Note: the PDK is modified. The flow below ran on ASAP7 with modified .lib files, in which the cells' delays, pin capacitances and power were randomly rescaled. The results are therefore not those of the original ASAP7. The other PDK files (.lef, .gds, wire RC) are unchanged.

--- src/rtl/mem_arbiter.sv ---
// Two-requester (CPU, DMA) arbiter in front of a single-port data memory.
// Latency: grant is combinational in the request cycle; read data returns one cycle later.
// Backpressure: a requester holds its request until granted; a DMA lock burst can stall the CPU for at most MAX_BURST grants.
module mem_arbiter #(
  parameter int unsigned MAX_BURST = 8
) (
  input  logic        clk,
  input  logic        reset,
  // CPU port
  input  logic        cpu_req,
  input  logic        cpu_we,
  input  logic [31:0] cpu_adr,
  input  logic [31:0] cpu_wd,
  output logic        cpu_gnt,
  output logic [31:0] cpu_rd,
  output logic        cpu_rvalid,
  // DMA / loader port
  input  logic        dma_req,
  input  logic        dma_we,
  input  logic [31:0] dma_adr,
  input  logic [31:0] dma_wd,
  input  logic        dma_lock,
  output logic        dma_gnt,
  output logic [31:0] dma_rd,
  output logic        dma_rvalid,
  // data memory (synchronous write, combinational read)
  output logic        mem_we,
  output logic [31:0] mem_a,
  output logic [31:0] mem_wd,
  input  logic [31:0] mem_rd,
  // status
  output logic        locked
);

  typedef enum logic [0:0] {
    ST_OPEN   = 1'b0,
    ST_LOCKED = 1'b1
  } state_e;

  // Counter value at which the current DMA grant is the last one of a burst.
  localparam logic [7:0] BURST_LAST = 8'(MAX_BURST - 1);

  state_e      state_q;
  logic [7:0]  burst_cnt_q;
  logic        last_dma_q;     // 1: DMA was granted most recently
  logic        cpu_rvalid_q;
  logic        dma_rvalid_q;
  logic [31:0] cpu_rd_q;
  logic [31:0] dma_rd_q;

  // Grant selection: lock owner first, otherwise round-robin on contention.
  always_comb begin
    cpu_gnt = 1'b0;
    dma_gnt = 1'b0;
    if (!reset) begin
      if (state_q == ST_LOCKED) begin
        // A dropped dma_req ends the burst; the CPU may use that idle slot.
        if (dma_req)      dma_gnt = 1'b1;
        else if (cpu_req) cpu_gnt = 1'b1;
      end else if (cpu_req && dma_req) begin
        if (last_dma_q) cpu_gnt = 1'b1;
        else            dma_gnt = 1'b1;
      end else begin
        cpu_gnt = cpu_req;
        dma_gnt = dma_req;
      end
    end
  end

  // Memory port mux from the granted requester; all zero when idle.
  always_comb begin
    mem_we = 1'b0;
    mem_a  = '0;
    mem_wd = '0;
    if (cpu_gnt) begin
      mem_we = cpu_we;
      mem_a  = cpu_adr;
      mem_wd = cpu_wd;
    end else if (dma_gnt) begin
      mem_we = dma_we;
      mem_a  = dma_adr;
      mem_wd = dma_wd;
    end
  end

  // Arbitration FSM, burst counter, fairness pointer and read-return registers.
  always_ff @(posedge clk) begin
    if (reset) begin
      state_q      <= ST_OPEN;
      burst_cnt_q  <= '0;
      last_dma_q   <= 1'b1;
      cpu_rvalid_q <= 1'b0;
      dma_rvalid_q <= 1'b0;
      cpu_rd_q     <= '0;
      dma_rd_q     <= '0;
    end else begin
      // Read return: capture memory data for a granted read, pulse rvalid once.
      cpu_rvalid_q <= cpu_gnt && !cpu_we;
      dma_rvalid_q <= dma_gnt && !dma_we;
      if (cpu_gnt && !cpu_we) cpu_rd_q <= mem_rd;
      if (dma_gnt && !dma_we) dma_rd_q <= mem_rd;

      if (cpu_gnt) last_dma_q <= 1'b0;
      if (dma_gnt) last_dma_q <= 1'b1;

      case (state_q)
        ST_OPEN: begin
          if (dma_gnt && dma_lock) begin
            state_q     <= ST_LOCKED;
            burst_cnt_q <= 8'd1;
          end
        end
        ST_LOCKED: begin
          if (!dma_req || !dma_lock || burst_cnt_q == BURST_LAST) begin
            // Burst over: idle DMA, explicit release, or burst length cap.
            // last_dma_q is already DMA here, so a waiting CPU wins next.
            state_q     <= ST_OPEN;
            burst_cnt_q <= '0;
          end else begin
            burst_cnt_q <= burst_cnt_q + 8'd1;
          end
        end
        default: begin
          state_q     <= ST_OPEN;
          burst_cnt_q <= '0;
        end
      endcase
    end
  end

  assign cpu_rvalid = cpu_rvalid_q;
  assign dma_rvalid = dma_rvalid_q;
  assign cpu_rd     = cpu_rd_q;
  assign dma_rd     = dma_rd_q;
  assign locked     = (state_q == ST_LOCKED);

endmodule

--- config.mk ---
export PLATFORM = asap7
export DESIGN_NAME = mem_arbiter
export DESIGN_NICKNAME = d
export VERILOG_FILES = /design/src/rtl/mem_arbiter.sv
export SDC_FILE = /design/constraint.sdc
export NUM_CORES = 1
export LEC_CHECK = 0
export ABC_AREA = 1
export BC_NLDM_LIB_FILES = /design/modified/asap7sc7p5t_AO_RVT_FF_nldm_211120.lib /design/modified/asap7sc7p5t_INVBUF_RVT_FF_nldm_220122.lib /design/modified/asap7sc7p5t_OA_RVT_FF_nldm_211120.lib /design/modified/asap7sc7p5t_SIMPLE_RVT_FF_nldm_211120.lib /design/modified/asap7sc7p5t_SEQ_RVT_FF_nldm_220123.lib
export BUFFER_PORTS_ARGS = -buffer_cell BUFx2_ASAP7_75t_R
export CAP_MARGIN = 20
export CORE_AREA = 1 1 12.6 12.8
export CORNER = BC
export DETAILED_ROUTE_END_ITERATION = 8
export DIE_AREA = 0 0 13.6 13.8
export PLACE_DENSITY = 0.87
export SETUP_SLACK_MARGIN = 5.0
export SYNTH_ARGS = -nofsm -noshare
export SYNTH_HDL_FRONTEND = slang
export SYNTH_SLANG_ARGS = --single-unit
--- constraint.sdc ---
# times in ps, capacitances in fF
create_clock -name clk -period 265 [get_ports clk]
set_clock_uncertainty 10 [all_clocks]
set_input_delay 13.25 -clock clk [delete_from_list [all_inputs] [get_ports clk]]
set_output_delay 13.25 -clock clk [all_outputs]
set_load 5 [all_outputs]
--- asap7_excerpts/config.mk ---
# Excerpt of asap7/config.mk
# The design's config.mk overrides what is set with ?=.
export DONT_USE_CELLS          = *x1p*_ASAP7* *xp*_ASAP7*
export DONT_USE_CELLS          += SDF* ICG*
export IO_PLACER_H             ?= M4
export IO_PLACER_V             ?= M5
export PLACE_DENSITY ?= 0.60
export MIN_ROUTING_LAYER       ?= M2
export MIN_CLK_ROUTING_LAYER   ?= M4
export MAX_ROUTING_LAYER       ?= M7
--- asap7_excerpts/tech.lef ---
# Excerpt of asap7/lef/asap7_tech_1x_201209.lef
LAYER M1
  TYPE ROUTING ;
  DIRECTION VERTICAL ;
  PITCH 0.036 ;
  WIDTH 0.018 ;
END M1
LAYER M2
  TYPE ROUTING ;
  DIRECTION HORIZONTAL ;
  WIDTH 0.018 ;
  PITCH 0.045 0.036 ;
END M2
LAYER M3
  TYPE ROUTING ;
  DIRECTION VERTICAL ;
  PITCH 0.036 ;
  WIDTH 0.018 ;
END M3
LAYER M4
  TYPE ROUTING ;
  DIRECTION HORIZONTAL ;
  PITCH 0.048 ;
  WIDTH 0.024 ;
END M4
LAYER M5
  TYPE ROUTING ;
  DIRECTION VERTICAL ;
  PITCH 0.048 ;
  WIDTH 0.024 ;
END M5
LAYER M6
  TYPE ROUTING ;
  DIRECTION HORIZONTAL ;
  PITCH 0.064 ;
  WIDTH 0.032 ;
END M6
LAYER M7
  TYPE ROUTING ;
  DIRECTION VERTICAL ;
  PITCH 0.064 ;
  WIDTH 0.032 ;
  TYPE ROUTING ;
  DIRECTION VERTICAL ;
END M7
# Excerpt of asap7/lef/asap7sc7p5t_28_R_1x_220121a.lef
SITE asap7sc7p5t
  CLASS CORE ;
  SIZE 0.054 BY 0.270 ;
END asap7sc7p5t
--- asap7_excerpts/setRC.tcl ---
# Excerpt of asap7/setRC.tcl
# kohm/um and fF/um, for estimates until the routed wires are extracted.
set_layer_rc -layer M2 -resistance 4.62311E-02 -capacitance 1.84542E-01
set_layer_rc -layer M3 -resistance 3.63251E-02 -capacitance 1.53955E-01
set_layer_rc -layer M4 -resistance 2.03083E-02 -capacitance 1.89434E-01
set_layer_rc -layer M5 -resistance 1.93005E-02 -capacitance 1.71593E-01
set_layer_rc -layer M6 -resistance 1.18619E-02 -capacitance 1.76146E-01
set_layer_rc -layer M7 -resistance 1.25311E-02 -capacitance 1.47030E-01
set_wire_rc -signal -resistance 3.23151E-02 -capacitance 1.73323E-01
set_wire_rc -clock -resistance 5.13971E-02 -capacitance 1.44549E-01
--- asap7_excerpts/modified/cells.lib ---
/* Modified .lib (not the original ASAP7 values) */
/* Excerpt of the modified library that the flow read. It holds, for a selection of cell families,
   the type with the most instances after synthesis of run 1. Some cells of the worst setup path
   after layout of run 1 are included. Some of that path's arcs have their delay table, with only
   the index points near the path's slews and loads. Where several tables fit an arc's edges, the
   slowest sets its delay; tables that set no delay on this path are left out. Further tables are
   examples, with their first few index points only. All files have the units and conditions of the
   first. Other cells, attributes and tables are omitted. */
/* /design/modified/asap7sc7p5t_AO_RVT_FF_nldm_211120.lib (modified) */
library (asap7sc7p5t_AO_RVT_FF_nldm_211120) {
  delay_model : table_lookup;
  capacitive_load_unit (1,ff);
  leakage_power_unit : "1pW";
  time_unit : "1ps";
  voltage_unit : "1V";
  input_threshold_pct_fall : 50;
  input_threshold_pct_rise : 50;
  nom_voltage : 0.77;
  output_threshold_pct_fall : 50;
  output_threshold_pct_rise : 50;
  slew_lower_threshold_pct_fall : 10;
  slew_lower_threshold_pct_rise : 10;
  slew_upper_threshold_pct_fall : 90;
  slew_upper_threshold_pct_rise : 90;
  lu_table_template (delay_template_7x7_x1) {
    variable_1 : input_net_transition;
    variable_2 : total_output_net_capacitance;
  }
  power_lut_template (power_template_7x7_x1) {
    variable_1 : input_transition_time;
    variable_2 : total_output_net_capacitance;
  }
  cell (AO32x1_ASAP7_75t_R) {
    area : 0.11664;
    leakage_power () {
      value : 47.8191;
    }
    pin (Y) {
      direction : output;
      function : "(A1 * A2 * A3) + (B1 * B2)";
      max_capacitance : 46.08;
      timing () {
        related_pin : "B2";
        timing_sense : positive_unate;
        timing_type : combinational;
        when : "(A1 * A2 * !A3 * B1)";
        cell_fall (delay_template_7x7_x1) {
          index_1 ("80, 160, 320");
          index_2 ("0.72, 1.44");
          values ( \
            "33.3803, 35.584", \
            "43.3265, 45.7591", \
            "57.6349, 60.396" \
          );
        }
      }
      internal_power () {
        related_pin : "B2";
        when : "(!A1 * !A2 * !A3 * B1)";
        rise_power (power_template_7x7_x1) {
          index_1 ("5, 10, 20");
          index_2 ("0.72, 1.44");
          values ( \
            "0.252446, 0.26163", \
            "0.245263, 0.253804", \
            "0.238236, 0.24135" \
          );
        }
      }
    }
    pin (A1) {
      direction : input;
      capacitance : 0.811662;
      rise_capacitance : 0.804508;
      fall_capacitance : 0.811662;
    }
    pin (A2) {
      direction : input;
      capacitance : 0.685816;
      rise_capacitance : 0.685816;
      fall_capacitance : 0.680926;
    }
    pin (A3) {
      direction : input;
      capacitance : 0.755474;
      rise_capacitance : 0.755474;
      fall_capacitance : 0.750195;
    }
    pin (B1) {
      direction : input;
      capacitance : 0.709427;
      rise_capacitance : 0.708332;
      fall_capacitance : 0.709427;
    }
    pin (B2) {
      direction : input;
      capacitance : 0.64691;
      rise_capacitance : 0.64691;
      fall_capacitance : 0.639414;
    }
  }
}
/* /design/modified/asap7sc7p5t_INVBUF_RVT_FF_nldm_220122.lib (modified) */
library (asap7sc7p5t_INVBUF_RVT_FF_nldm_211120) {
  lu_table_template (delay_template_7x7_x1) {
    variable_1 : input_net_transition;
    variable_2 : total_output_net_capacitance;
  }
  power_lut_template (power_template_7x7_x1) {
    variable_1 : input_transition_time;
    variable_2 : total_output_net_capacitance;
  }
  cell (BUFx2_ASAP7_75t_R) {
    area : 0.0729;
    leakage_power () {
      value : 72.1922;
    }
    pin (Y) {
      direction : output;
      function : "A";
      max_capacitance : 92.16;
      timing () {
        related_pin : "A";
        timing_sense : positive_unate;
        timing_type : combinational;
        cell_fall (delay_template_7x7_x1) {
          index_1 ("10, 20, 40");
          index_2 ("2.88, 5.76");
          values ( \
            "15.5206, 18.9282", \
            "18.3415, 21.7515", \
            "22.737, 26.2633" \
          );
        }
      }
    }
    pin (A) {
      direction : input;
      capacitance : 0.600124;
      rise_capacitance : 0.600124;
      fall_capacitance : 0.599774;
    }
  }
  cell (INVx1_ASAP7_75t_R) {
    area : 0.04374;
    leakage_power () {
      value : 14.6773;
    }
    pin (Y) {
      direction : output;
      function : "!A";
      max_capacitance : 46.08;
      timing () {
        related_pin : "A";
        timing_sense : negative_unate;
        timing_type : combinational;
        cell_rise (delay_template_7x7_x1) {
          index_1 ("5, 10, 20");
          index_2 ("0.72, 1.44, 2.88");
          values ( \
            "4.42733, 6.11076, 9.4072", \
            "5.68724, 7.54427, 10.8259", \
            "7.47025, 9.93696, 13.8239" \
          );
        }
      }
      internal_power () {
        related_pin : "A";
        rise_power (power_template_7x7_x1) {
          index_1 ("5, 10, 20");
          index_2 ("0.72, 1.44");
          values ( \
            "0.31535, 0.324782", \
            "0.303628, 0.309304", \
            "0.307723, 0.309941" \
          );
        }
      }
    }
    pin (A) {
      direction : input;
      capacitance : 0.827296;
      rise_capacitance : 0.82725;
      fall_capacitance : 0.827296;
    }
  }
}
/* /design/modified/asap7sc7p5t_OA_RVT_FF_nldm_211120.lib (modified) */
library (asap7sc7p5t_OA_RVT_FF_nldm_211120) {
  lu_table_template (delay_template_7x7_x1) {
    variable_1 : input_net_transition;
    variable_2 : total_output_net_capacitance;
  }
  cell (OAI21x1_ASAP7_75t_R) {
    area : 0.11664;
    leakage_power () {
      value : 33.8826;
    }
    pin (Y) {
      direction : output;
      function : "(!A1 * !A2) + (!B)";
      max_capacitance : 46.08;
      timing () {
        related_pin : "A1";
        timing_sense : negative_unate;
        timing_type : combinational;
        cell_rise (delay_template_7x7_x1) {
          index_1 ("5, 10, 20");
          index_2 ("0.72, 1.44");
          values ( \
            "8.61523, 10.7802", \
            "10.3164, 12.4474", \
            "13.1553, 15.7912" \
          );
        }
      }
    }
    pin (A1) {
      direction : input;
      capacitance : 1.26399;
      rise_capacitance : 1.26399;
      fall_capacitance : 1.24942;
    }
    pin (A2) {
      direction : input;
      capacitance : 1.1005;
      rise_capacitance : 1.09916;
      fall_capacitance : 1.1005;
    }
    pin (B) {
      direction : input;
      capacitance : 1.40647;
      rise_capacitance : 1.40584;
      fall_capacitance : 1.40647;
    }
  }
}
/* /design/modified/asap7sc7p5t_SIMPLE_RVT_FF_nldm_211120.lib (modified) */
library (asap7sc7p5t_SIMPLE_RVT_FF_nldm_250407) {
  lu_table_template (delay_template_7x7) {
    variable_1 : input_net_transition;
    variable_2 : total_output_net_capacitance;
  }
  cell (AND2x2_ASAP7_75t_R) {
    area : 0.08748;
    pin (Y) {
      direction : output;
      function : "(A * B)";
      max_capacitance : 92.16;
      timing () {
        related_pin : "A";
        timing_sense : positive_unate;
        timing_type : combinational;
        cell_rise (delay_template_7x7) {
          index_1 ("10, 20, 40");
          index_2 ("1.44, 2.88");
          values ( \
            "14.2309, 16.513", \
            "15.82, 18.1142", \
            "18.1055, 20.4451" \
          );
        }
      }
    }
    pin (A) {
      direction : input;
      capacitance : 0.62208;
      rise_capacitance : 0.62208;
      fall_capacitance : 0.60966;
    }
    pin (B) {
      direction : input;
      capacitance : 0.634712;
      rise_capacitance : 0.633753;
      fall_capacitance : 0.634712;
    }
  }
  cell (AND3x1_ASAP7_75t_R) {
    area : 0.08748;
    cell_leakage_power : 35.4653;
    leakage_power () {
      value : 35.4653;
    }
    pin (Y) {
      direction : output;
      function : "(A * B * C)";
      max_capacitance : 46.08;
    }
    pin (A) {
      direction : input;
      capacitance : 0.718654;
      rise_capacitance : 0.717664;
      fall_capacitance : 0.718654;
    }
    pin (B) {
      direction : input;
      capacitance : 0.673692;
      rise_capacitance : 0.673692;
      fall_capacitance : 0.661404;
    }
    pin (C) {
      direction : input;
      capacitance : 0.709959;
      rise_capacitance : 0.709959;
      fall_capacitance : 0.696826;
    }
  }
  cell (NAND2x1_ASAP7_75t_R) {
    area : 0.08748;
    cell_leakage_power : 32.8603;
    leakage_power () {
      value : 32.8603;
    }
    pin (Y) {
      direction : output;
      function : "(!A) + (!B)";
      max_capacitance : 46.08;
      timing () {
        related_pin : "A";
        timing_sense : negative_unate;
        timing_type : combinational;
        cell_rise (delay_template_7x7) {
          index_1 ("5, 10, 20");
          index_2 ("0.72, 1.44");
          values ( \
            "10.3141, 12.9771", \
            "12.494, 15.1729", \
            "16.3514, 19.5389" \
          );
        }
      }
    }
    pin (A) {
      direction : input;
      capacitance : 1.48899;
      rise_capacitance : 1.48899;
      fall_capacitance : 1.44253;
    }
    pin (B) {
      direction : input;
      capacitance : 1.49116;
      rise_capacitance : 1.48894;
      fall_capacitance : 1.49116;
    }
  }
  cell (NOR2x1_ASAP7_75t_R) {
    area : 0.08748;
    cell_leakage_power : 27.065;
    leakage_power () {
      value : 27.065;
    }
    pin (Y) {
      direction : output;
      function : "(!A * !B)";
      max_capacitance : 46.08;
      timing () {
        related_pin : "A";
        timing_sense : negative_unate;
        timing_type : combinational;
        cell_rise (delay_template_7x7) {
          index_1 ("5, 10, 20");
          index_2 ("0.72, 1.44");
          values ( \
            "6.6585, 8.51233", \
            "7.85451, 9.76751", \
            "9.39535, 11.6762" \
          );
        }
      }
    }
    pin (A) {
      direction : input;
      capacitance : 1.65595;
      rise_capacitance : 1.60018;
      fall_capacitance : 1.65595;
    }
    pin (B) {
      direction : input;
      capacitance : 1.67837;
      rise_capacitance : 1.67837;
      fall_capacitance : 1.67539;
    }
  }
  cell (XOR2x2_ASAP7_75t_R) {
    area : 0.16038;
    cell_leakage_power : 74.1284;
    leakage_power () {
      value : 74.1284;
    }
    pin (Y) {
      direction : output;
      function : "(A * !B) + (!A * B)";
      max_capacitance : 92.16;
      timing () {
        related_pin : "A";
        timing_sense : non_unate;
        timing_type : combinational;
        cell_rise (delay_template_7x7) {
          index_1 ("5, 10");
          index_2 ("1.44, 2.88, 5.76");
          values ( \
            "24.6444, 27.4026, 32.0978", \
            "26.2099, 28.9724, 33.6667" \
          );
        }
      }
    }
    pin (A) {
      direction : input;
      capacitance : 0.995826;
      rise_capacitance : 0.918719;
      fall_capacitance : 0.995826;
    }
    pin (B) {
      direction : input;
      capacitance : 1.08174;
      rise_capacitance : 1.08174;
      fall_capacitance : 1.0752;
    }
  }
}
/* /design/modified/asap7sc7p5t_SEQ_RVT_FF_nldm_220123.lib (modified) */
library (asap7sc7p5t_SEQ_RVT_FF_nldm_220123) {
  lu_table_template (delay_template_7x7) {
    variable_1 : input_net_transition;
    variable_2 : total_output_net_capacitance;
  }
  power_lut_template (passive_power_template_7x1) {
    variable_1 : input_transition_time;
  }
  cell (DFFHQNx1_ASAP7_75t_R) {
    area : 0.2916;
    leakage_power () {
      value : 60.2792;
    }
    pin (QN) {
      direction : output;
      function : "IQN";
      max_capacitance : 46.08;
    }
    pin (CLK) {
      direction : input;
      capacitance : 0.610752;
      rise_capacitance : 0.605415;
      fall_capacitance : 0.610752;
      internal_power () {
        when : "(!D * !QN)";
        fall_power (passive_power_template_7x1) {
          index_1 ("5, 10, 20");
          values ( \
            "1.1679, 1.15847, 1.15008" \
          );
        }
      }
    }
    pin (D) {
      direction : input;
      capacitance : 0.726979;
      rise_capacitance : 0.726979;
      fall_capacitance : 0.72453;
    }
    ff (IQN,IQNN) {
      clocked_on : "CLK";
      next_state : "!D";
    }
  }
  cell (DFFHQNx2_ASAP7_75t_R) {
    area : 0.30618;
    pin (QN) {
      direction : output;
      function : "IQN";
      max_capacitance : 92.16;
      timing () {
        related_pin : "CLK";
        timing_sense : non_unate;
        timing_type : rising_edge;
        cell_rise (delay_template_7x7) {
          index_1 ("10, 20");
          index_2 ("1.44, 2.88");
          values ( \
            "41.3483, 45.2392", \
            "43.962, 47.8524" \
          );
        }
      }
    }
    pin (CLK) {
      direction : input;
      capacitance : 0.610692;
      rise_capacitance : 0.605376;
      fall_capacitance : 0.610692;
    }
    pin (D) {
      direction : input;
      capacitance : 0.727217;
      rise_capacitance : 0.727217;
      fall_capacitance : 0.724735;
    }
    ff (IQN,IQNN) {
      clocked_on : "CLK";
      next_state : "!D";
    }
  }
}
(results with the modified .lib)
**Use of the excerpt's cells after synthesis of run 1**

Instances and area:

| cell | number | total area (µm²) |
|---|---|---|
| INVx1 | 109 | 4.768 |
| DFFHQNx1 | 76 | 22.162 |
| AO32x1 | 65 | 7.582 |
| BUFx2 | 46 | 3.353 |
| AND3x1 | 36 | 3.149 |
| OAI21x1 | 6 | 0.700 |
| AND2x2 | 5 | 0.437 |
| NAND2x1 | 4 | 0.350 |
| NOR2x1 | 4 | 0.350 |
| XOR2x2 | 3 | 0.481 |
| other types (13) | 135 | 22.453 |
| all cells | 489 | 65.785 |

**Worst setup path after layout of run 1, arc by arc**

Extracted parasitics: loads include the wires, and delays are computed at the effective capacitance, not at the whole load.

- Kind: register to output
- Clock arrival at the launching flip-flop: 42.8 ps

Arcs:

| cell | arc | transitions | wire delay to the input (ps) | input transition (ps) | fanout | load (fF) | arc delay (ps) | arrival at the output (ps) |
|---|---|---|---|---|---|---|---|---|
| DFFHQNx2 | CLK to QN | rise to rise | 0.0 | 17.9 | 3 | 2.21 | 45.5 | 88.3 |
| AND2x2 | A to Y | rise to rise | 0.1 | 18.0 | 1 | 1.44 | 15.5 | 103.8 |
| AOI211x1 | A1 to Y | rise to fall | 0.1 | 7.8 | 3 | 3.08 | 17.9 | 121.9 |
| BUFx10 | A to Y | fall to fall | 0.2 | 31.4 | 84 | 70.89 | 24.6 | 146.7 |
| AO32x1 | B2 to Y | fall to fall | 47.7 | 151.2 | 1 | 0.86 | 42.7 | 237.2 |
| BUFx2 | A to Y | fall to fall | 0.1 | 10.4 | 1 | 5.58 | 18.4 | 255.6 |

- Data arrival time: 256.4 ps
- Required time: 241.7 ps
- Path slack: -14.7 ps

(results with the modified .lib)
==> summary.md, run 1 <==
| Metric | Value |
|---|---|
| Clock sinks | 76 |
| N_diodes | 0 |
| DR vias | 6393 |
| Routed wire length | 2114 um |
| Yosys warnings | 1 |
| Routed M2 length | 613 um |
| Leak pwr | 31.45 nW |
| Final worst-path cycle share | 105.5% |
| Unrepaired setup endpoints after global routing | false |
| Max stage delay on crit path | 45 ps |
| Worst hold path class | in -> reg |
| GRT Util Overall | 13.50% |
| Synth top area share | 33.69% |
| Pwr/cell area | 17950 nW/um^2 |
| CORE AREA | 134.2 um^2 |
| Tot Pwr | 1.691 mW |
| Area of the mapped netlist | 65.79 um^2 |
| CTS H-tree depth | 3 |
| Worst r2r src | locked |
| Critical path startpoint category | register |
| # rows | 43 |
| Worst-path clk slew | 19 ps |
| Starting density of the core | 49.03% |
| Worst vdd ir | 7.485 mV |
| Dominant cell type by area after synthesis | DFFHQNx1 |
| CP max-delay cell | DFFHQNx2 |
| Drt drc | 0 |
| CTS buffer count | 9 |
| HP Start | mem_rd[29] |
| CTS tree | built |
| Failing checks | setup timing |
| Synth Instances | 489 |
| CP arrival | 256 ps |
| Layout filler cell count | 560 |
| Fin cells | 926 |
| Clk buf depth | 2 |
| Per-cell routed wire length | 2.283 um |
| Commonest non-fill, non-tap cell in the layout | BUFx2 |
| RD Place Congestion | 0.7028 |
| Status | complete, but fails checks |
| Worst setup EP type | output pin |
| Largest net degree at the start of global routing | 85 |
| Worst slew pin tran | 155.4 ps |
| Share of layout cells above drive strength 1 | 54.76% |
| Clock root buffer | BUFx4 |
| Worst-path cell chain | AND2x2 > AOI211x1 > BUFx10 > AO32x1 > BUFx2 |
| Hold Fails Final Rpt | 0 |
| Synthesized Nets | 656 |
| Vias in the first global route | 6318 |
| Final TNS setup | -339.3 ps |
| Vias per Instance | 6.904 |
| M3 WL | 1027 um |
| Max Freq | 3576 MHz |
| Final worst slack | -14.68 ps |
| Die H | 13.80 um |
| First-pass GRT wire length | 3225 um |
| Classification of the worst setup path | reg -> out |
| Die area | 187.7 um^2 |
| Placed wire-length estimate | 1604 um |
| Syn Area/Cell | 0.1345 um^2 |
| M4 WL | 338 um |
| DP Worst Slack | 55.97 ps |
| Seq/Total Area, Yosys | 33.69% |
| Slew margin rel. | 51.42% |
| Number of synthesized register bits | 76 |
| Area contributors post-synth | DFFHQNx1 (34%), AO32x1 (12%), AO31x2 (11%), AOI211x1 (8.8%), AOI21x1 (7.8%) |
| Crit path from | locked |
| Final setup fails | 33 |
| Netlist cell types | 23 |
| Antenna viol nets, final | 0 |
| CP required | 242 ps |
| Area growth, synth to finish | 43.22% |
| Post-layout min period | 279.7 ps |
| Final nets | 1002 |
| # IOs | 301 |
| DIE WIDTH | 13.60 um |
| DRT iter0 DRCs | 146 |
| Drt pass-1 iters | 4 |
| Max-cap viol count | 0 |
| Placed insts | 836 |
| Port Buffers | 300 |
| Final Util | 70.22% |
| Gr ovfl total | 0 |
| Worst-Skew Late Latency | 44 ps |
| Crit Path Max Fanout | 84 |
| Most frequent cells in the layout | BUFx2 (373), INVx1 (108), DFFHQNx1 (75) |
| Fin. max-slew vios | 0 |
registers in the layout (all words and copies together), names as in the netlist:
register	count
cpu_rvalid	1
locked	1
burst_cnt_q	8
dma_rd	32
dma_rvalid	1
cpu_rd	32
last_dma_q	1
through the flow:
step	hold WS [ps]	instance area (um^2)
after floorplan	14.41	65.79
after global placement	25.37	87.16
after detailed placement	25.68	87.16
after CTS	2.378	94.06
after global routing	2.087	94.22
final	2.906	94.22
synthesized netlist by cell type:
library cell and number:
AND3x1 36, BUFx12f 3, AO21x1 3, AOI211x1 33, AO32x1 65, AOI21x1 44, AND2x2 5, INVx1 109
AO211x2 7, AO31x2 32, BUFx6f 3, INVx2 3, DFFHQNx1 76, NAND2x2 1, OAI21x1 6, NOR2x1 4
NOR2x2 1, AND3x2 1, AND4x1 3, XOR2x2 3, NAND2x1 4, BUFx2 46, BUFx3 1
area by class of cell:
| class | instances | area (um^2) | share of cell area, % |
|---|---|---|---|
| Clock inverter | 5 | 0.4228 | 0.4488 |
| Tap cell | 86 | 2.508 | 2.662 |
| Clock buffer | 11 | 1.152 | 1.223 |
| Timing Repair Buffer | 388 | 28.97 | 30.75 |
| Sequential cell | 76 | 22.18 | 23.54 |
| Inverter | 112 | 4.957 | 5.262 |
| Multi-Input combinational cell | 248 | 34.03 | 36.12 |
cell families after synthesis:
kind of cell,synth area share [%]
compound gates,43.40
buf+inv,14.61
flops,33.69
simple gates,7.580
xor+xnor,0.7314
final timing paths:
check | end | slack, ps | cells past startpoint
min reg2reg | cpu_rd[0] | 27 | 1
max | mem_a[16] | -15 | 5
max reg2reg | dma_rd[7] | 54 | 5
min | cpu_rd[29] | 3 | 6
metal layers:
layer  up-vias  share of wire [%]  track usage [%]
M5           0                6.3            5.508
M2        3157                 29            24.45
M7           -                  0                0
M4         162                 16            8.585
M1        2432                  -                -
M3         642                 49            27.71
M6           0                  0                0
worst max-delay path, delay by kind of cell, from the launching register on:
| kind | cells | cell delay, ps |
|---|---|---|
| AOI/OAI and AO/OA | 2 | 61 |
| buffers and inverters | 2 | 43 |
| DFF | 1 | 45 |
| and+or+nand+nor | 1 | 15 |
timing repair:
item | in CTS | in global routing
setup buffers | 0 | 1
endpoints found under the setup margin | 0 | 65
hold buffers | 73 | 0
gates resized for setup | 0 | 3
endpoints found under the hold margin | 73 | 0
where the power goes:
group	switching, mW	internal, mW
combinational	0.240	0.305
clock	0.187	0.214
sequential	0.0173	0.728
Note: power is estimated with default switching activity, not from simulation.
==> inputs of run 2 (changes only) <==
--- a/config.mk
+++ b/config.mk
@@ -9,11 +9,13 @@
 export BC_NLDM_LIB_FILES = /design/modified/asap7sc7p5t_AO_RVT_FF_nldm_211120.lib /design/modified/asap7sc7p5t_INVBUF_RVT_FF_nldm_220122.lib /design/modified/asap7sc7p5t_OA_RVT_FF_nldm_211120.lib /design/modified/asap7sc7p5t_SIMPLE_RVT_FF_nldm_211120.lib /design/modified/asap7sc7p5t_SEQ_RVT_FF_nldm_220123.lib
 export BUFFER_PORTS_ARGS = -buffer_cell BUFx2_ASAP7_75t_R
 export CAP_MARGIN = 20
-export CORE_AREA = 1 1 12.6 12.8
+export CELL_PAD_IN_SITES_DETAIL_PLACEMENT = 0
+export CELL_PAD_IN_SITES_GLOBAL_PLACEMENT = 1
+export CORE_AREA = 1 1 14.7 14.9
 export CORNER = BC
 export DETAILED_ROUTE_END_ITERATION = 8
-export DIE_AREA = 0 0 13.6 13.8
-export PLACE_DENSITY = 0.87
+export DIE_AREA = 0 0 15.7 15.9
+export PLACE_DENSITY_LB_ADDON = 0.1
 export SETUP_SLACK_MARGIN = 5.0
 export SYNTH_ARGS = -nofsm -noshare
 export SYNTH_HDL_FRONTEND = slang
(results with the modified .lib)
==> summary.md, run 2 (same netlist as run 1, synthesis figures left out) <==
| Metric | Value |
|---|---|
| Worst vdd ir | 4.842 mV (-35%) |
| CTS H-tree depth | 3 (unchanged) |
| Critical R2R Capture | cpu_rd[2] |
| Multi-input combinational cell area | 34.03 um^2 (unchanged) |
| Share of layout cells above drive strength 1 | 54.77% (about the same) |
| Storage element area | 22.18 um^2 (unchanged) |
| Worst-Skew Late Latency | 43 ps (about the same) |
| M4 WL | 305 um (-9.8%) |
| CP required | 242 ps (about the same) |
| Die area | 249.6 um^2 (+33%) |
| First-pass GRT wire length | 3116 um (-3.4%) |
| Crit path from | locked |
| Worst setup EP type | output pin |
| Clock sinks | 76 (unchanged) |
| Placed wire-length estimate | 1546 um (-3.6%) |
| Area growth, synth to finish | 43.31% (about the same) |
| Worst-path clk slew | 19 ps (about the same) |
| Final worst-path cycle share | 96.20% (-9.3 points) |
| Port Buffers | 300 (unchanged) |
| DRT iter0 DRCs | 124 (-15%) |
| Largest net degree at the start of global routing | 107 (+26%) |
| Final Instance Area | 94.27 um^2 (about the same) |
| Clk buf depth | 2 (unchanged) |
| Antenna viol nets, final | 0 (unchanged) |
| RD Place Congestion | 0.6090 (-13%) |
| Critical path startpoint category | register |
| Pwr/cell area | 17510 nW/um^2 (-2.5%) |
| Status | completed |
| Fin. max-slew vios | 0 (unchanged) |
| Commonest non-fill, non-tap cell in the layout | BUFx2 |
| Postcts setup bufs | 0 (unchanged) |
| Worst r2r src | locked |
| Final nets | 1001 (-0.10%) |
| FF-to-FF path depth | 6 (+1) |
| # IOs | 301 (unchanged) |
| Crit Path Max Fanout | 106 (+26%) |
| CTS tree | built |
| Post-DP Area | 87.48 um^2 (+0.37%) |
| Vias per Instance | 6.566 (-4.9%) |
| Starting density of the core | 34.97% (-14 points) |
| # rows | 51 (+19%) |
| CP arrival | 232 ps (-25 ps) |
| Worst hold path class | in -> reg |
| DIE WIDTH | 15.70 um (+15%) |
| Drt drc | 0 (unchanged) |
| Slew margin rel. | 48.13% (-3.3 points) |
| Most frequent cells in the layout | BUFx2 (372), INVx1 (107), DFFHQNx1 (75) |
| Routed M2 length | 677 um (+10%) |
| Final TNS setup | 0 ps (+339.3 ps) |
| Max-cap viol count | 0 (unchanged) |
| Die H | 15.90 um (+15%) |
| Worst slew pin tran | 166.0 ps (+10.55 ps) |
| Per-cell routed wire length | 2.166 um (-5.1%) |
| GRT Util Overall | 9.733% (-3.8 points) |
| Final setup fails | 0 (-100%) |
| Classification of the worst setup path | reg -> out |
| Vias in the first global route | 6359 (+0.65%) |
| Critical Path Sink | mem_a[10] |
| CORE AREA | 188.1 um^2 (+40%) |
| Reg2reg setup slack | 60 ps (+6 ps) |
| Drt pass-1 iters | 4 (unchanged) |
| M3 WL | 924 um (-10%) |
| Unrepaired setup endpoints after global routing | false |
| Leak pwr | 30.98 nW (-1.5%) |
| Hold Fails Final Rpt | 0 (unchanged) |
| N_diodes | 0 (unchanged) |
| Max Freq | 3923 MHz (+9.7%) |
| Post-layout min period | 254.9 ps (-24.76 ps) |
| Gr ovfl total | 0 (unchanged) |
| DR vias | 6172 (-3.5%) |
| Clock root buffer | BUFx4 |
| CTS buffer count | 9 (unchanged) |
| Layout filler cell count | 1010 (+80%) |
| Routed wire length | 2036 um (-3.7%) |
[run 2: repair_timing]
action,in CTS,in global routing
resized for setup,1,3
hold buffers,73,0
pin swaps,0,8
endpoints found under the hold margin,73,0
setup endpoints to repair,52,65
[run 2: per-layer routing]
metal | vias to the layer above | share of wire [%] | track usage (%)
M7 | - | 0 | 0
M6 | 0 | 0 | 0
M5 | 0 | 6.3 | 4.150
M4 | 148 | 15 | 6.844
M3 | 492 | 45 | 19.19
M2 | 3103 | 33 | 17.66
M1 | 2429 | - | -
[run 2: how the worst min path moves through the flow]
stage | from | to | slack [ps] | cells past startpoint
after floorplan | cpu_req | last_dma_q | 14 | 2
after global placement | dma_we | dma_rvalid | 26 | 3
after detailed placement | dma_we | dma_rvalid | 26 | 3
after CTS | mem_rd[5] | cpu_rd[5] | 2 | 6
after global routing | mem_rd[4] | cpu_rd[4] | 2 | 6
final | mem_rd[5] | cpu_rd[5] | 3 | 6
[run 2: per-stage QoR]
stage | hold slack, ps | setup slack, ps | total power [mW] | util [%] | cells
3_3_place_gp | 25.63 | 53.29 | 1.270 | 46.50 | 852
4_1_cts | 2.461 | 8.063 | 1.656 | 50.07 | 940
2_1_floorplan | 14.41 | 66.14 | 1.082 | - | 489
3_5_place_dp | 25.53 | 51.74 | 1.271 | 46.50 | 852
6_report | 3.340 | 10.08 | 1.651 | 50.11 | 940
5_1_grt | 1.881 | 5.810 | 1.683 | 50.11 | 940
[run 2: worst max-delay path: stages, from the launching register on]
cell      delay [ps]
DFFHQNx2          53
AND2x2            17
AOI211x1          15
BUFx10            34
AO32x1            33
BUFx2             18
[run 2: report_power, final]
part / internal [mW] / switching (mW) / leakage, nW / total, mW
clock: 0.190 / 0.174 / 0.734 / 0.365
sequential: 0.728 / 0.0171 / 4.99 / 0.746
combinational: 0.305 / 0.236 / 25.3 / 0.541
total: 1.22 / 0.427 / 31.0 / 1.65
[run 2: final cells by class]
| cell class | count | area share (%) |
|---|---|---|
| repair buffers | 387 | 30.50 |
| multi-input cells | 248 | 36.10 |
| well taps | 102 | 3.155 |
| flip-flops and latches | 76 | 23.52 |
| clock buffers | 10 | 1.083 |
| clock inverters | 5 | 0.3712 |
| inverters | 112 | 5.274 |
==> inputs of run 3 (changes only) <==
--- a/config.mk
+++ b/config.mk
@@ -16,6 +16,7 @@
 export DETAILED_ROUTE_END_ITERATION = 8
 export DIE_AREA = 0 0 15.7 15.9
 export PLACE_DENSITY_LB_ADDON = 0.1
+export RECOVER_POWER = 100
 export SETUP_SLACK_MARGIN = 5.0
 export SYNTH_ARGS = -nofsm -noshare
 export SYNTH_HDL_FRONTEND = slang
(results with the modified .lib)
==> summary.md, run 3 (same netlist as run 1, synthesis figures left out) <==
| Metric | Value |
|---|---|
| Status | completed |
| Most frequent cells in the layout | BUFx2 (377), INVx1 (109), DFFHQNx1 (75) |
| Drt drc | 0 (unchanged) |
| Crit path from | locked |
| Critical Path Sink | mem_wd[30] |
| HP Start | mem_rd[5] |
| Leak pwr | 30.68 nW (-0.98%) |
| Final setup fails | 0 (unchanged) |
| Final hold slack | 3.335 ps (-0.005310 ps) |
| Hold Fails Final Rpt | 0 (unchanged) |
| Final worst-path cycle share | 96.52% (+0.32 points) |
| Post-layout min period | 255.8 ps (+0.8486 ps) |
| Worst r2r src | locked |
| Starting density of the core | 34.97% (unchanged) |
| Classification of the worst setup path | reg -> out |
| Critical R2R Capture | dma_rd[6] |
| Unrepaired setup endpoints after global routing | false |
| Worst setup EP type | output pin |
| Clock sinks | 76 (unchanged) |
| Area growth, synth to finish | 43.06% |
| Commonest non-fill, non-tap cell in the layout | BUFx2 |
| Worst hold path class | in -> reg |
| DP Worst Slack | 51.74 ps (unchanged) |
| Clock root buffer | BUFx4 |
| First-pass GRT wire length | 3116 um (unchanged) |
| Largest net degree at the start of global routing | 107 (unchanged) |
| Per-cell routed wire length | 2.173 um (+0.34%) |
| CORE AREA | 188.1 um^2 (unchanged) |
| P_int | 1.223 mW (about the same) |
| Sequential Power Share | 45.2% (about the same) |
| Postcts setup bufs | 0 (unchanged) |
| Reg2reg setup slack | 26 ps (-34 ps) |
| Critical path startpoint category | register |
| Final worst slack | 9.231 ps (-0.8486 ps) |
| CTS H-tree depth | 3 (unchanged) |
| CTS tree | built |
| Worst slew pin tran | 165.0 ps (-0.9427 ps) |
| CTS buffer count | 9 (unchanged) |
| Placed wire-length estimate | 1546 um (unchanged) |
| Die H | 15.90 um (unchanged) |
| FF-to-FF path depth | 6 (unchanged) |
| DR vias | 6208 (+0.58%) |
| Vias per Instance | 6.604 (+0.58%) |
| # rows | 51 (unchanged) |
| Max Freq | 3910 MHz (-0.33%) |
| Die area | 249.6 um^2 (unchanged) |
| Final Util | 50.03% (-0.085 points) |
| Gr ovfl total | 0 (unchanged) |
| Pwr/cell area | 17530 nW/um^2 (+0.11%) |
| Switching power | 0.4270 mW (about the same) |
| CP required | 242 ps (about the same) |
| Worst-path clk slew | 19 ps (about the same) |
| Crit Path Max Fanout | 22 (-79%) |
| DRT iter0 DRCs | 148 (+19%) |
| CP arrival | 233 ps (about the same) |
| Final nets | 1001 (unchanged) |
| Antenna viol nets, final | 0 (unchanged) |
| Clk buf depth | 2 (unchanged) |
| Final TNS setup | 0 ps (unchanged) |
| Net Sw Frac | 25.88% (about the same) |
| Port Buffers | 300 (unchanged) |
| Clk pwr share | 22.1% (about the same) |
| Routed wire length | 2043 um (+0.34%) |
| Fin. max-slew vios | 0 (unchanged) |
| DIE WIDTH | 15.70 um (unchanged) |
| N_diodes | 0 (unchanged) |
| Worst vdd ir | 4.841 mV (about the same) |
| RD Place Congestion | 0.6090 (unchanged) |
| Max-cap viol count | 0 (unchanged) |
| GRT Util Overall | 9.733% (unchanged) |
| Slew margin rel. | 48.42% (+0.29 points) |
| # IOs | 301 (unchanged) |
| Drt pass-1 iters | 4 (unchanged) |
| Share of layout cells above drive strength 1 | 54.53% (-0.24 points) |
| Worst-Skew Late Latency | 43 ps (about the same) |
| Vias in the first global route | 6359 (unchanged) |
| Gate power share | 32.7% (about the same) |
-- run 3: cell count changes in the layout (fill, tap and decap cells not counted) --
| cell | before | now |
|---|---|---|
| BUFx3 | 10 | 6 |
| BUFx2 | 372 | 377 |
| INVx2 | 8 | 6 |
| BUFx6f | 3 | 2 |
| INVx1 | 107 | 109 |
-- run 3: critical path: stages (launching register included) --
cell	delay [ps]
DFFHQNx2	52
AND3x2	18
AO21x2	32
BUFx2	39
AO32x1	25
BUFx2	18
-- run 3: worst min path at each step --
stage          slack (ps)          to  cells past startpoint
2_1_floorplan          14  last_dma_q                      2
3_3_place_gp           26  dma_rvalid                      3
3_5_place_dp           26  dma_rvalid                      3
4_1_cts                 2   cpu_rd[5]                      6
5_1_grt                 2   cpu_rd[4]                      6
6_report                3   cpu_rd[5]                      6
-- run 3: metal layers --
layer / global-route usage, % / vias up / wire length [um]
M1: - / 2429 / -
M6: 0 / 0 / 0
M4: 6.844 / 150 / 301
M7: 0 / - / 0
M2: 17.66 / 3144 / 681
M5: 4.150 / 0 / 128
M3: 19.19 / 485 / 932
-- run 3: area by class of cell --
class	instances	area [um^2]
clock inverter	5	0.3499
inverter	112	4.943
clock buffer	10	1.021
fill	1015	94.01
sequential	76	22.18
multi-input combinational	248	34.03
tap	102	2.974
timing repair buffer	387	28.62
-- run 3: repair_timing --
action / CTS / global route
hold buffers: 73 / 0
endpoints found under the setup margin: 52 / 65
hold endpoints to repair: 73 / 0
pin swaps: 0 / 8
resized for setup: 1 / 3
-- run 3: power groups by stage --
stage               sequential [mW]  combinational, mW  clock [mW]
detailed placement            0.771              0.500           0
global route                  0.745              0.552       0.384
floorplan                     0.770              0.313           0
global placement              0.771              0.499           0
CTS                           0.746              0.541       0.370
finish                        0.745              0.540       0.365
-- run 3: stage by stage --
step	area, um^2	cells	power [mW]
after floorplan	65.79	489	1.082
after global placement	87.48	852	1.270
after detailed placement	87.48	852	1.271
after CTS	94.20	940	1.656
after global routing	94.11	940	1.681
final	94.11	940	1.650
